**src/rtl/dmem_arbiter.sv**
```systemverilog
// dmem_arbiter: two-requester round-robin arbiter and sequencer for a single-port
// data memory (synchronous write, combinational read, word-indexed address).
// Optional feature macro: DMEM_ARB_LOCK_EN adds m0_lock/m1_lock so one requester
// can hold the memory across several commands (atomic read-modify-write).
//
// Handshake: a requester raises mX_req with a stable command (we/addr/wdata) and
// holds it until the one-cycle mX_gnt pulse. The completion follows as a
// one-cycle mX_rvalid in the next cycle, with mX_rdata/mX_err valid alongside it.
// A req still high in the cycle after gnt is treated as a new request.
module dmem_arbiter #(
  parameter int AW         = 32,
  parameter int DW         = 32,
  parameter int DEPTH_LOG2 = 16
) (
  input  logic          CLK,
  input  logic          rst_n,
  input  logic          m0_req,
  input  logic          m0_we,
  input  logic [AW-1:0] m0_addr,
  input  logic [DW-1:0] m0_wdata,
`ifdef DMEM_ARB_LOCK_EN
  input  logic          m0_lock,
`endif
  output logic          m0_gnt,
  output logic          m0_rvalid,
  output logic [DW-1:0] m0_rdata,
  output logic          m0_err,
  input  logic          m1_req,
  input  logic          m1_we,
  input  logic [AW-1:0] m1_addr,
  input  logic [DW-1:0] m1_wdata,
`ifdef DMEM_ARB_LOCK_EN
  input  logic          m1_lock,
`endif
  output logic          m1_gnt,
  output logic          m1_rvalid,
  output logic [DW-1:0] m1_rdata,
  output logic          m1_err,
  output logic          mem_we,
  output logic [AW-1:0] mem_a,
  output logic [DW-1:0] mem_wd,
  input  logic [DW-1:0] mem_rd,
  output logic          busy
);

  typedef enum logic {IDLE = 1'b0, ACCESS = 1'b1} state_t;

  state_t        r_state, w_next_state;

  // Latched command; r_last is the port served most recently (1 after reset so port 0 wins the first tie)
  logic          r_last, r_owner, r_we, r_err;
  logic [AW-1:0] r_addr;
  logic [DW-1:0] r_wdata;

  logic          r_m0_rvalid, r_m0_err, r_m1_rvalid, r_m1_err;
  logic [DW-1:0] r_m0_rdata, r_m1_rdata;

  logic          w_req0, w_req1, w_take, w_win;
  logic          w_sel_we, w_sel_err;
  logic [AW-1:0] w_sel_addr;
  logic [DW-1:0] w_sel_wdata;

`ifdef DMEM_ARB_LOCK_EN
  logic          r_locked, r_lock_port;
  logic          w_sel_lock, w_own_req, w_own_lock;

  // While locked, only the lock owner is eligible for arbitration
  assign w_req0     = m0_req & ~(r_locked &  r_lock_port);
  assign w_req1     = m1_req & ~(r_locked & ~r_lock_port);
  assign w_sel_lock = w_win       ? m1_lock : m0_lock;
  assign w_own_req  = r_lock_port ? m1_req  : m0_req;
  assign w_own_lock = r_lock_port ? m1_lock : m0_lock;

  // Lock follows each latched command; an owner that is idle with lock low frees it
  always_ff @(posedge CLK or negedge rst_n) begin
    if (!rst_n) begin
      r_locked    <= 1'b0;
      r_lock_port <= 1'b0;
    end else if (r_state == IDLE) begin
      if (w_take) begin
        r_locked    <= w_sel_lock;
        r_lock_port <= w_win;
      end else if (r_locked && !w_own_req && !w_own_lock) begin
        r_locked    <= 1'b0;
      end
    end
  end
`else
  assign w_req0 = m0_req;
  assign w_req1 = m1_req;
`endif

  // Round-robin choice: a lone request wins, a tie goes to the port not served last
  always_comb begin
    w_take = w_req0 | w_req1;
    if (w_req0 && w_req1) w_win = ~r_last;
    else                  w_win = w_req1;
  end

  assign w_sel_we    = w_win ? m1_we    : m0_we;
  assign w_sel_addr  = w_win ? m1_addr  : m0_addr;
  assign w_sel_wdata = w_win ? m1_wdata : m0_wdata;
  assign w_sel_err   = (w_sel_addr >> DEPTH_LOG2) != '0;

  // State register
  always_ff @(posedge CLK or negedge rst_n) begin
    if (!rst_n) r_state <= IDLE;
    else        r_state <= w_next_state;
  end

  // Next state: any eligible request starts a one-cycle access
  always_comb begin
    w_next_state = r_state;
    case (r_state)
      IDLE:    if (w_take) w_next_state = ACCESS;
      ACCESS:  w_next_state = IDLE;
      default: w_next_state = IDLE;
    endcase
  end

  // Outputs decoded from state; out-of-range commands never write memory
  always_comb begin
    busy   = (r_state != IDLE);
    m0_gnt = 1'b0;
    m1_gnt = 1'b0;
    mem_we = 1'b0;
    mem_a  = r_addr;
    mem_wd = r_wdata;
    if (r_state == ACCESS) begin
      m0_gnt = ~r_owner;
      m1_gnt =  r_owner;
      mem_we = r_we & ~r_err;
    end
  end

  // Command latch on arbitration; round-robin pointer moves when the access runs
  always_ff @(posedge CLK or negedge rst_n) begin
    if (!rst_n) begin
      r_last  <= 1'b1;
      r_owner <= 1'b0;
      r_we    <= 1'b0;
      r_err   <= 1'b0;
      r_addr  <= '0;
      r_wdata <= '0;
    end else if (r_state == IDLE && w_take) begin
      r_owner <= w_win;
      r_we    <= w_sel_we;
      r_err   <= w_sel_err;
      r_addr  <= w_sel_addr;
      r_wdata <= w_sel_wdata;
    end else if (r_state == ACCESS) begin
      r_last  <= r_owner;
    end
  end

  // Registered completion routed to the owner; rdata only changes on reads
  always_ff @(posedge CLK or negedge rst_n) begin
    if (!rst_n) begin
      r_m0_rvalid <= 1'b0;
      r_m0_err    <= 1'b0;
      r_m0_rdata  <= '0;
      r_m1_rvalid <= 1'b0;
      r_m1_err    <= 1'b0;
      r_m1_rdata  <= '0;
    end else begin
      r_m0_rvalid <= 1'b0;
      r_m1_rvalid <= 1'b0;
      if (r_state == ACCESS) begin
        if (!r_owner) begin
          r_m0_rvalid <= 1'b1;
          r_m0_err    <= r_err;
          if (!r_we) r_m0_rdata <= r_err ? '0 : mem_rd;
        end else begin
          r_m1_rvalid <= 1'b1;
          r_m1_err    <= r_err;
          if (!r_we) r_m1_rdata <= r_err ? '0 : mem_rd;
        end
      end
    end
  end

  assign m0_rvalid = r_m0_rvalid;
  assign m0_err    = r_m0_err;
  assign m0_rdata  = r_m0_rdata;
  assign m1_rvalid = r_m1_rvalid;
  assign m1_err    = r_m1_err;
  assign m1_rdata  = r_m1_rdata;

endmodule

```
**config.mk**
```make
export PLATFORM = ihp-sg13g2
export DESIGN_NAME = dmem_arbiter
export DESIGN_NICKNAME = d
export VERILOG_FILES = /design/src/rtl/dmem_arbiter.sv
export SDC_FILE = /design/constraint.sdc
export NUM_CORES = 1
export LEC_CHECK = 0
export BUFFER_PORTS_ARGS = -buffer_cell sg13g2_buf_2
export CORE_MARGIN = 18
export CORE_UTILIZATION = 44
export DETAILED_ROUTE_END_ITERATION = 8
export GPL_ROUTABILITY_DRIVEN = 0
export GPL_TIMING_DRIVEN = 0
export PLACE_DENSITY = 0.86
export SYNTH_ARGS = -nofsm -noshare
export SYNTH_HDL_FRONTEND = slang
export SYNTH_SLANG_ARGS = --single-unit
export TNS_END_PERCENT = 10
```
**constraint.sdc**
```tcl
create_clock -name CLK -period 0.8 [get_ports CLK]
set_input_delay 0.16 -clock CLK [delete_from_list [all_inputs] [get_ports CLK]]
set_output_delay 0.16 -clock CLK [all_outputs]
set_load 0.01 [all_outputs]
```
==> run metrics, run 1 <==
Mapped Area=11,400 um2; die width=197 um; WL/cell=40.2 um; Core Box Area=25,500 um2; Worst Setup Start Kind=flip-flop; CP Data Required Time=1.02 ns; # rows=42; RSZ-0062 raised after global routing=yes; synth top area cells=dfrbpq_1 59%, mux2_1 20%, o21ai_1 5.2%; clk_skew=0.00960 ns; minimum clock period=1.11 ns; detailed placement HPWL=24.6 mm; syn_area_per_cell=22.8 um2; drt drc=0; CTS Sinks=137; Worst Tran Pin Value=0.281 ns; PD cells=1260 nW/um2; post-route insts no fill=973; Synth Net Count=667; clock buffer depth=3; GRT Residual Overflow=0; synthesized flop and latch total=137; Buffers & Inverters on Critical Path=3; Netlist cell types=24; crit path max fanout=8; Iter 0 DRT Violations=408; Port Buffers=301; H-tree depth=5; clock root buffer=buf_8; placed cells=858; Gate power share=0.198; most frequent cell after synthesis=dfrbpq_1; Slew Limit Fails=0; max-fanout violation count=1; Initial Util=0.448; Hold Path Class=input pin to flip-flop; Sw Share=0.196; FILL cells=884; clock share of power=0.354; maxcap violations=0; first-pass detailed-route iteration total=5; Metal3 routed WL=16.3 mm; TAP cells=0; ANT nets after route=0; final worst slack=-0.306 ns; CTS Buf Count=49; drt total wl=39.1 mm; CP max stage cell=dfrbpq_2; CTS tree=done; Leakage=651 nW; Cells after Synth=501; total global-route track usage=0.111; outcome=complete, but fails checks; first-pass GRT wire length=47.6 mm; Final #Nets=1,132; clock-pin transition on the worst setup and hold timing paths=0.03 ns; worst path arrival time=1.33 ns; Int Power=19.6 mW; failing checks=fanout limit, setup timing; Final Hold Slack=0.0327 ns; initial antenna violation count=0; Area Growth Syn to Fin=69.2%; switching power=4.78 mW; worst skew pair latency=0.38 ns; Vias per Instance=6.16; Setup crit end kind=flip-flop; Metal4 wire length=2.49 mm; sequential share of the synthesized area=0.587; vias in the first global route=6,001; area leader, netlist=dfrbpq_1; max incr delay on CP=0.21 ns; Main synth FF type=dfrbpq_1; Ports=302; vias post-DR=5,992; Crit path max-delay family=buffers and inverters; die height=197 um; top cells by count, synth=137 x dfrbpq_1, 126 x mux2_1, 71 x nand2_1; share of layout cells above drive strength 1=0.542; final hold viol count=0; final setup fails=236; YS warnings=1; die area=38,900 um2; fmax=904 MHz; Metal2 Routed Length=20.3 mm; Slew headroom=0.888; post-synth top area share=0.587; peak supply drop=12,900 uV; Final Cycle Share=1.38; Setup Crit Path Kind=flip-flop to flip-flop; sequential power share=0.448; number of antenna diodes=0; pin count of the biggest net entering global routing=17; worst-path cell chain=buf_2, buf_1, buf_2, nand2b_1, o21ai_1; cell with the most instances on the worst path=buf_2
## metal layers
layer / GRT usage / part of all wire
Metal5: 0 / 0.00033
Metal4: 0.00229 / 0.064
Metal3: 0.181 / 0.42
Metal2: 0.269 / 0.52
## worst paths after layout
| kind | from | endpoint | slack [ns] | depth (start not counted) |
|---|---|---|---|---|
| min | m1_req | r_owner$_DFFE_PN0P_ | 0.03 | 3 |
| max | r_err$_DFFE_PN0P_ | m0_rdata[13]$_DFFE_PN0P_ | -0.31 | 5 |
| min reg2reg | m1_rdata[29]$_DFFE_PN0P_ | m1_rdata[29]$_DFFE_PN0P_ | 0.28 | 2 |
| max in group asynchronous | rst_n | m0_rdata[12]$_DFFE_PN0P_ | 0.03 | 5 |
| min in group asynchronous | rst_n | m1_rdata[28]$_DFFE_PN0P_ | 0.32 | 3 |
| max reg2reg | r_err$_DFFE_PN0P_ | m0_rdata[13]$_DFFE_PN0P_ | -0.31 | 5 |
## flip-flops by register name, summed over array words and instances, names as in the netlist
register,flops
m0_rdata,32
r_owner,1
m1_err,1
r_we,1
m1_rvalid,1
m0_err,1
mem_wd,32
mem_a,32
r_err,1
m0_rvalid,1
r_last,1
busy,1
m1_rdata,32
## through the flow
stage	setup WS [ns]	area, um2	power (mW)	setup TNS, ns	util
after global routing	-0.424	19300	25.0	-43.67	0.757
after floorplan	-0.0915	11400	12.3	-10.26	-
after CTS	-0.317	17200	22.7	-34.58	0.674
final	-0.306	19300	24.4	-29.15	0.757
after global placement	-1.26	14200	13.7	-186.75	0.555
after detailed placement	-1.08	14600	13.9	-123.95	0.571
## cells in the final DEF (no fill, tap or decap), types with 2 or more instances in the layout
master	count
buf_2	254
mux2_1	126
buf_8	116
dfrbpq_2	76
o21ai_1	65
nand2_1	61
dfrbpq_1	61
buf_16	53
buf_1	38
nand2b_1	32
dlygate4sd3_1	31
nand2_2	11
inv_1	11
nor2_1	6
nor4_1	6
buf_4	5
mux2_2	4
inv_2	2
nor3_2	2
nor2b_1	2
nor3_1	2
nor4_2	2
## worst register-to-register path, stage delays in order, from the launching register on
cell and delay (ns):
dfrbpq_2 0.21, buf_2 0.13, buf_1 0.13, buf_2 0.15, nand2b_1 0.17, o21ai_1 0.17
## power groups by stage
| stage | logic (mW) | registers [mW] | clock network (mW) |
|---|---|---|---|
| after floorplan | 1.44 | 10.9 | 0 |
| final | 4.82 | 10.9 | 8.63 |
| after global routing | 5.04 | 11.0 | 8.97 |
| after detailed placement | 3.15 | 10.7 | 0 |
| after global placement | 2.96 | 10.7 | 0 |
| after CTS | 3.51 | 10.7 | 8.52 |
## timing repair
item,in CTS,in global routing
endpoints found under the setup margin,292,311
hold buffers,30,1
resized for setup,90,231
endpoints found under the hold margin,53,1
pin swaps,4,36
setup buffers,12,19
## cell type report
type	count	area, um2	area share
Inverter	4	25.4	0.00131
Clock buffer	49	1500	0.0778
Sequential cell	137	6850	0.354
Buffer	31	998	0.0516
Timing Repair Buffer	417	5800	0.300
Multi-Input combinational cell	326	4110	0.213
Clock inverter	9	49.0	0.00253
## cell families after synthesis
family	synth area share
AOI/OAI and AO/OA	0.0545
muxes	0.207
buffers and inverters	0.0595
DFF	0.587
and+or+nand+nor	0.0916
(Power assumes the default switching activity.)
==> run 2: changes to the inputs <==
Settings changed: CELL_PAD_IN_SITES_DETAIL_PLACEMENT from default to 0, CELL_PAD_IN_SITES_GLOBAL_PLACEMENT from default to 1, CORE_UTILIZATION 44 to 35, GPL_TIMING_DRIVEN 0 to default.
==> run 2 against run 1 <==
Against the previous run:
- the flow still finishes with violations (fanout limit, setup timing)
- critical path depth increased by 1
- sequential share of layout area rose by 1.1 points
- combinational power down 9.1%
- hold slack lost 0.016 ns
- worst setup slack gained 0.033 ns
- first-iteration DRC count fell by 51%
- critical path type unchanged
- clock-buffer cell count did not move
- register-to-register slack better by 0.03 ns
==> run metrics, run 2 (synthesized netlist as in run 1, its figures left out) <==
Multi-input gate area=4080 um2 (was 4110 um2); Hold Path Class=input pin to flip-flop (unchanged); peak supply drop=24,300 uV (was 12,900 uV); clock-pin transition on the worst setup and hold timing paths=0.02 ns (was 0.03 ns); max-fanout violation count=1 (unchanged); Crit path max-delay family=buffers and inverters (unchanged); GRT Residual Overflow=0 (unchanged); Worst Tran Pin Value=0.264 ns (was 0.281 ns); RSZ-0062 raised after global routing=yes (unchanged); CP max stage cell=dfrbpq_2 (unchanged); Metal2 Routed Length=17.1 mm (was 20.3 mm); Area Growth Syn to Fin=64.9% (was 69.2%); Initial Util=0.357 (was 0.448); share of layout cells above drive strength 1=0.546 (was 0.542); initial antenna violation count=0 (unchanged); Iter 0 DRT Violations=199 (was 408); Setup Crit Path Kind=flip-flop to flip-flop (unchanged); Slew Limit Fails=0 (unchanged); # rows=47 (was 42); worst skew pair latency=0.37 ns (was 0.38 ns); Final Util=0.589 (was 0.757); final worst slack=-0.273 ns (was -0.306 ns); WP depth=6 (was 5); fmax=932 MHz (was 904 MHz); H-tree depth=5 (unchanged); die area=47,000 um2 (was 38,900 um2); first-pass detailed-route iteration total=4 (was 5); Buffers & Inverters on Critical Path=3 (unchanged); PD cells=1270 nW/um2 (was 1260 nW/um2); pin count of the biggest net entering global routing=17 (unchanged); Core Box Area=32,000 um2 (was 25,500 um2); Final #Nets=1,147 (was 1,132); worst path arrival time=1.29 ns (was 1.33 ns); Ports=302 (unchanged); maxcap violations=0 (unchanged); hold path depth=3 (unchanged); failing checks=fanout limit, setup timing (unchanged); Worst Setup Start Kind=flip-flop (unchanged); drt drc=0 (unchanged); commonest non-fill, non-tap cell in the layout=buf_2 (unchanged); commonest non-fill, non-tap cells in the layout=246 x buf_2, 145 x buf_8, 126 x mux2_1 (was 254 x buf_2, 126 x mux2_1, 116 x buf_8); Slew headroom=0.895 (was 0.888); die width=217 um (was 197 um); Setup crit end kind=flip-flop (unchanged); vias in the first global route=5,952 (was 6,001); die height=217 um (was 197 um); Final Cycle Share=1.34 (was 1.38); worst-path cell chain=nor2b_2, buf_1, nand2_2, buf_8, buf_4, o21ai_1 (was buf_2, buf_1, buf_2, nand2b_1, o21ai_1); clk_skew=0.00841 ns (was 0.00960 ns); CTS Sinks=137 (unchanged); Leakage=1060 nW (was 651 nW); CTS Buf Count=49 (unchanged); Port Buffers=301 (unchanged); CP Data Required Time=1.02 ns (about the same); max incr delay on CP=0.20 ns (was 0.21 ns); outcome=complete, but fails checks (unchanged); reg-to-reg slack, setup=-0.27 ns (was -0.31 ns); Reg2Reg Depth=6 (was 5); ANT nets after route=0 (unchanged); clock root buffer=buf_8 (unchanged); number of antenna diodes=0 (unchanged); detailed placement HPWL=24.0 mm (was 24.6 mm); CTS tree=done (unchanged); final setup fails=186 (was 236); Vias per Instance=5.56 (was 6.16); minimum clock period=1.07 ns (was 1.11 ns); Place WS=-0.229 ns (was -1.08 ns); total global-route track usage=0.0867 (was 0.111); clock buffer depth=3 (unchanged); vias post-DR=5,490 (was 5,992); FILL cells=1,511 (was 884); Metal3 routed WL=15.7 mm (was 16.3 mm); crit path max fanout=7 (was 8); drt total wl=33.2 mm (was 39.1 mm); WL/cell=33.6 um (was 40.2 um); first-pass GRT wire length=45.5 mm (was 47.6 mm); TAP cells=0 (unchanged); Seq. cell area=6870 um2 (was 6850 um2); Metal4 wire length=416 um (was 2.49 mm); placed cells=888 (was 858); post-route insts no fill=988 (was 973); final hold viol count=0 (unchanged)
-- run 2: report_power, final --
part           switching [mW]  internal, mW
logic                    1.47          2.91
registers               0.478          10.5
clock network            2.59          5.96
total                    4.54          19.4
-- run 2: cell type report --
type / instances / share of cell area
clock buffers: 49 / 0.0798
clock inverters: 9 / 0.00260
inverters: 4 / 0.00154
multi-input cells: 326 / 0.217
flip-flops and latches: 137 / 0.365
repair buffers: 463 / 0.334
-- run 2: worst reg2reg max path, stage delays in order (launching register included) --
cell      delay (ns)
dfrbpq_2        0.20
nor2b_2         0.14
buf_1           0.10
nand2_2         0.09
buf_8           0.13
buf_4           0.11
o21ai_1         0.15
-- run 2: repair_timing --
item,4_1_cts,5_1_grt
endpoints found under the hold margin,52,0
pin swaps,27,6
setup buffers,8,4
endpoints found under the setup margin,265,268
hold buffers,30,0
resized for setup,80,158
-- run 2: worst paths after layout --
path,from,to
setup reg to reg,busy$_DFF_PN0_,m0_rdata[13]$_DFFE_PN0P_
hold / removal,mem_rd[29],m1_rdata[29]$_DFFE_PN0P_
hold reg to reg,m1_rdata[0]$_DFFE_PN0P_,m1_rdata[0]$_DFFE_PN0P_
max in group asynchronous,rst_n,m1_rdata[5]$_DFFE_PN0P_
setup / recovery,busy$_DFF_PN0_,m0_rdata[13]$_DFFE_PN0P_
min in group asynchronous,rst_n,m1_rdata[11]$_DFFE_PN0P_
-- run 2: per-stage QoR --
step / power (mW) / hold slack [ns] / setup TNS [ns] / area [um2]
floorplan: 12.3 / 0.257 / -10.26 / 11400
global placement: 13.8 / 0.270 / -18.74 / 14900
detailed placement: 13.9 / 0.275 / -21.27 / 14900
CTS: 22.9 / 0.00461 / -23.02 / 17600
global route: 24.7 / 0.0157 / -33.76 / 18800
finish: 23.9 / 0.0169 / -19.47 / 18800
-- run 2: per-layer routing --
metal	vias up	share of wire	GRT usage
Metal5	-	0	0
Metal4	0	0.013	0.00140
Metal3	61	0.47	0.153
Metal2	2614	0.51	0.196
Metal1	2815	-	-
==> run 3: changes to the inputs <==
Settings changed: RECOVER_POWER from default to 100.
==> run 3 against run 2 <==
Against the previous run:
- the flow still finishes with violations (fanout limit, setup timing)
- sequential power is essentially flat
- register-to-register slack barely moved
- global-route usage unchanged
- first-iteration DRC count rose by 2.5%
- via count increased by 0.31%
- largest cell class unchanged
- largest power group unchanged
==> run metrics, run 3 (synthesized netlist as in run 1, its figures left out) <==
initial antenna violation count=0 (unchanged); Iter 0 DRT Violations=204 (was 199); detailed placement HPWL=24.0 mm (unchanged); first-pass detailed-route iteration total=4 (unchanged); worst-path cell chain=nor2b_2, buf_1, nand2_2, buf_8, buf_4, o21ai_1 (unchanged); outcome=complete, but fails checks (unchanged); CP max stage cell=dfrbpq_2 (unchanged); Area Growth Syn to Fin=63.8% (was 64.9%); max-fanout violation count=1 (unchanged); # rows=47 (unchanged); number of antenna diodes=0 (unchanged); die width=217 um (unchanged); Port Buffers=301 (unchanged); drt drc=0 (unchanged); Hold Path Class=input pin to flip-flop (unchanged); Setup crit end kind=flip-flop (unchanged); Worst Setup Start Kind=flip-flop (unchanged); total global-route track usage=0.0867 (unchanged); reg-to-reg slack, setup=-0.26 ns (was -0.27 ns); Core Box Area=32,000 um2 (unchanged); minimum clock period=1.06 ns (was 1.07 ns); max incr delay on CP=0.20 ns (about the same); die height=217 um (unchanged); worst skew pair latency=0.37 ns (about the same); total power=23.9 mW (about the same); placed cell areas=14,900 um2 (unchanged); commonest non-fill, non-tap cell in the layout=buf_2 (unchanged); commonest non-fill, non-tap cells in the layout=237 x buf_2, 139 x buf_8, 126 x mux2_1 (was 246 x buf_2, 145 x buf_8, 126 x mux2_1); clock root buffer=buf_8 (unchanged); Crit path max-delay family=buffers and inverters (unchanged); Worst Tran Pin Value=0.257 ns (was 0.264 ns); Final #Nets=1,147 (unchanged); WL/cell=33.6 um (about the same); vias in the first global route=5,952 (unchanged); clk_skew=0.00877 ns (was 0.00841 ns); FILL cells=1,528 (was 1,511); Slew headroom=0.898 (was 0.895); GRT Residual Overflow=0 (unchanged); Final Cycle Share=1.33 (was 1.34); pin count of the biggest net entering global routing=17 (unchanged); peak supply drop=24,200 uV (was 24,300 uV); vias post-DR=5,507 (was 5,490); failing checks=fanout limit, setup timing (unchanged); fmax=943 MHz (was 932 MHz); worst path arrival time=1.28 ns (was 1.29 ns); Leakage=1060 nW (about the same); crit path max fanout=7 (unchanged); die area=47,000 um2 (unchanged); ANT nets after route=0 (unchanged); CTS tree=done (unchanged); Final Cell Area=18,700 um2 (was 18,800 um2); clock buffer depth=3 (unchanged); drt total wl=33.2 mm (about the same); H-tree depth=5 (unchanged); first-pass GRT wire length=45.5 mm (unchanged); CTS Buf Count=49 (unchanged); Setup Crit Path Kind=flip-flop to flip-flop (unchanged); clock-pin transition on the worst setup and hold timing paths=0.02 ns (about the same); TAP cells=0 (unchanged); final worst slack=-0.261 ns (was -0.273 ns); CTS Sinks=137 (unchanged); share of layout cells above drive strength 1=0.528 (was 0.546); Slew Limit Fails=0 (unchanged); Buffers & Inverters on Critical Path=3 (unchanged); Initial Util=0.357 (unchanged); RSZ-0062 raised after global routing=yes (unchanged); final hold viol count=0 (unchanged); CP Data Required Time=1.02 ns (about the same); Setup TNS=-19.42 ns (was -19.47 ns); Vias per Instance=5.57 (was 5.56); PD cells=1280 nW/um2 (was 1270 nW/um2); Place WS=-0.229 ns (unchanged); Ports=302 (unchanged); final setup fails=186 (unchanged); maxcap violations=0 (unchanged)
-- run 3: changes by cell type in the layout (fill, tap and decap cells not counted) --
cell	change
buf_4	-2
buf_8	-6
buf_2	-9
buf_1	+17
-- run 3: what timing repair did --
item / 4_1_cts / 5_1_grt
gates resized for setup: 80 / 158
endpoints found under the setup margin: 265 / 268
setup buffers: 8 / 4
pin swaps: 27 / 6
hold buffers: 30 / 0
endpoints found under the hold margin: 52 / 0
-- run 3: cell type report --
cell class	count	area, um2	share of cell area
Sequential cell	137	6870	0.367
Timing Repair Buffer	463	6170	0.330
Clock buffer	49	1500	0.0804
Clock inverter	9	49.0	0.00262
Inverter	4	29.0	0.00155
Multi-Input combinational cell	326	4080	0.218
-- run 3: tightest hold or removal path, delay by kind of cell --
family | cells | cell delay, ns
compound gates | 1 | 0.07
simple gates | 1 | 0.06
buf+inv | 1 | 0.06
-- run 3: report_power, final --
part	total, mW	switching (mW)	internal, mW
Clock	8.54	2.59	5.96
Combinational	4.34	1.47	2.87
Sequential	11.0	0.478	10.5
-- run 3: routing by layer --
metal | track usage | part of all wire | routed length, um
Metal5 | 0 | 0 | 0
Metal2 | 0.196 | 0.51 | 17000
Metal3 | 0.153 | 0.47 | 15700
Metal4 | 0.00140 | 0.015 | 490
-- run 3: path summary, 6_finish.rpt --
path,start,to,depth (start not counted)
worst max-delay path,busy$_DFF_PN0_,m0_rdata[13]$_DFFE_PN0P_,6
worst min-delay path,mem_rd[29],m1_rdata[29]$_DFFE_PN0P_,3
worst max register to register,busy$_DFF_PN0_,m0_rdata[13]$_DFFE_PN0P_,6
worst min register to register,m1_rdata[0]$_DFFE_PN0P_,m1_rdata[0]$_DFFE_PN0P_,2
max in group asynchronous,rst_n,m1_rdata[0]$_DFFE_PN0P_,3
min in group asynchronous,rst_n,mem_a[8]$_DFFE_PN0P_,2
-- run 3: metrics by stage --
step | hold slack, ns | utilization | instances
2_1_floorplan | 0.257 | - | 501
3_3_place_gp | 0.270 | 0.465 | 888
3_5_place_dp | 0.275 | 0.465 | 888
4_1_cts | 0.00461 | 0.550 | 984
5_1_grt | 0.0157 | 0.585 | 988
6_report | 0.0171 | 0.585 | 988
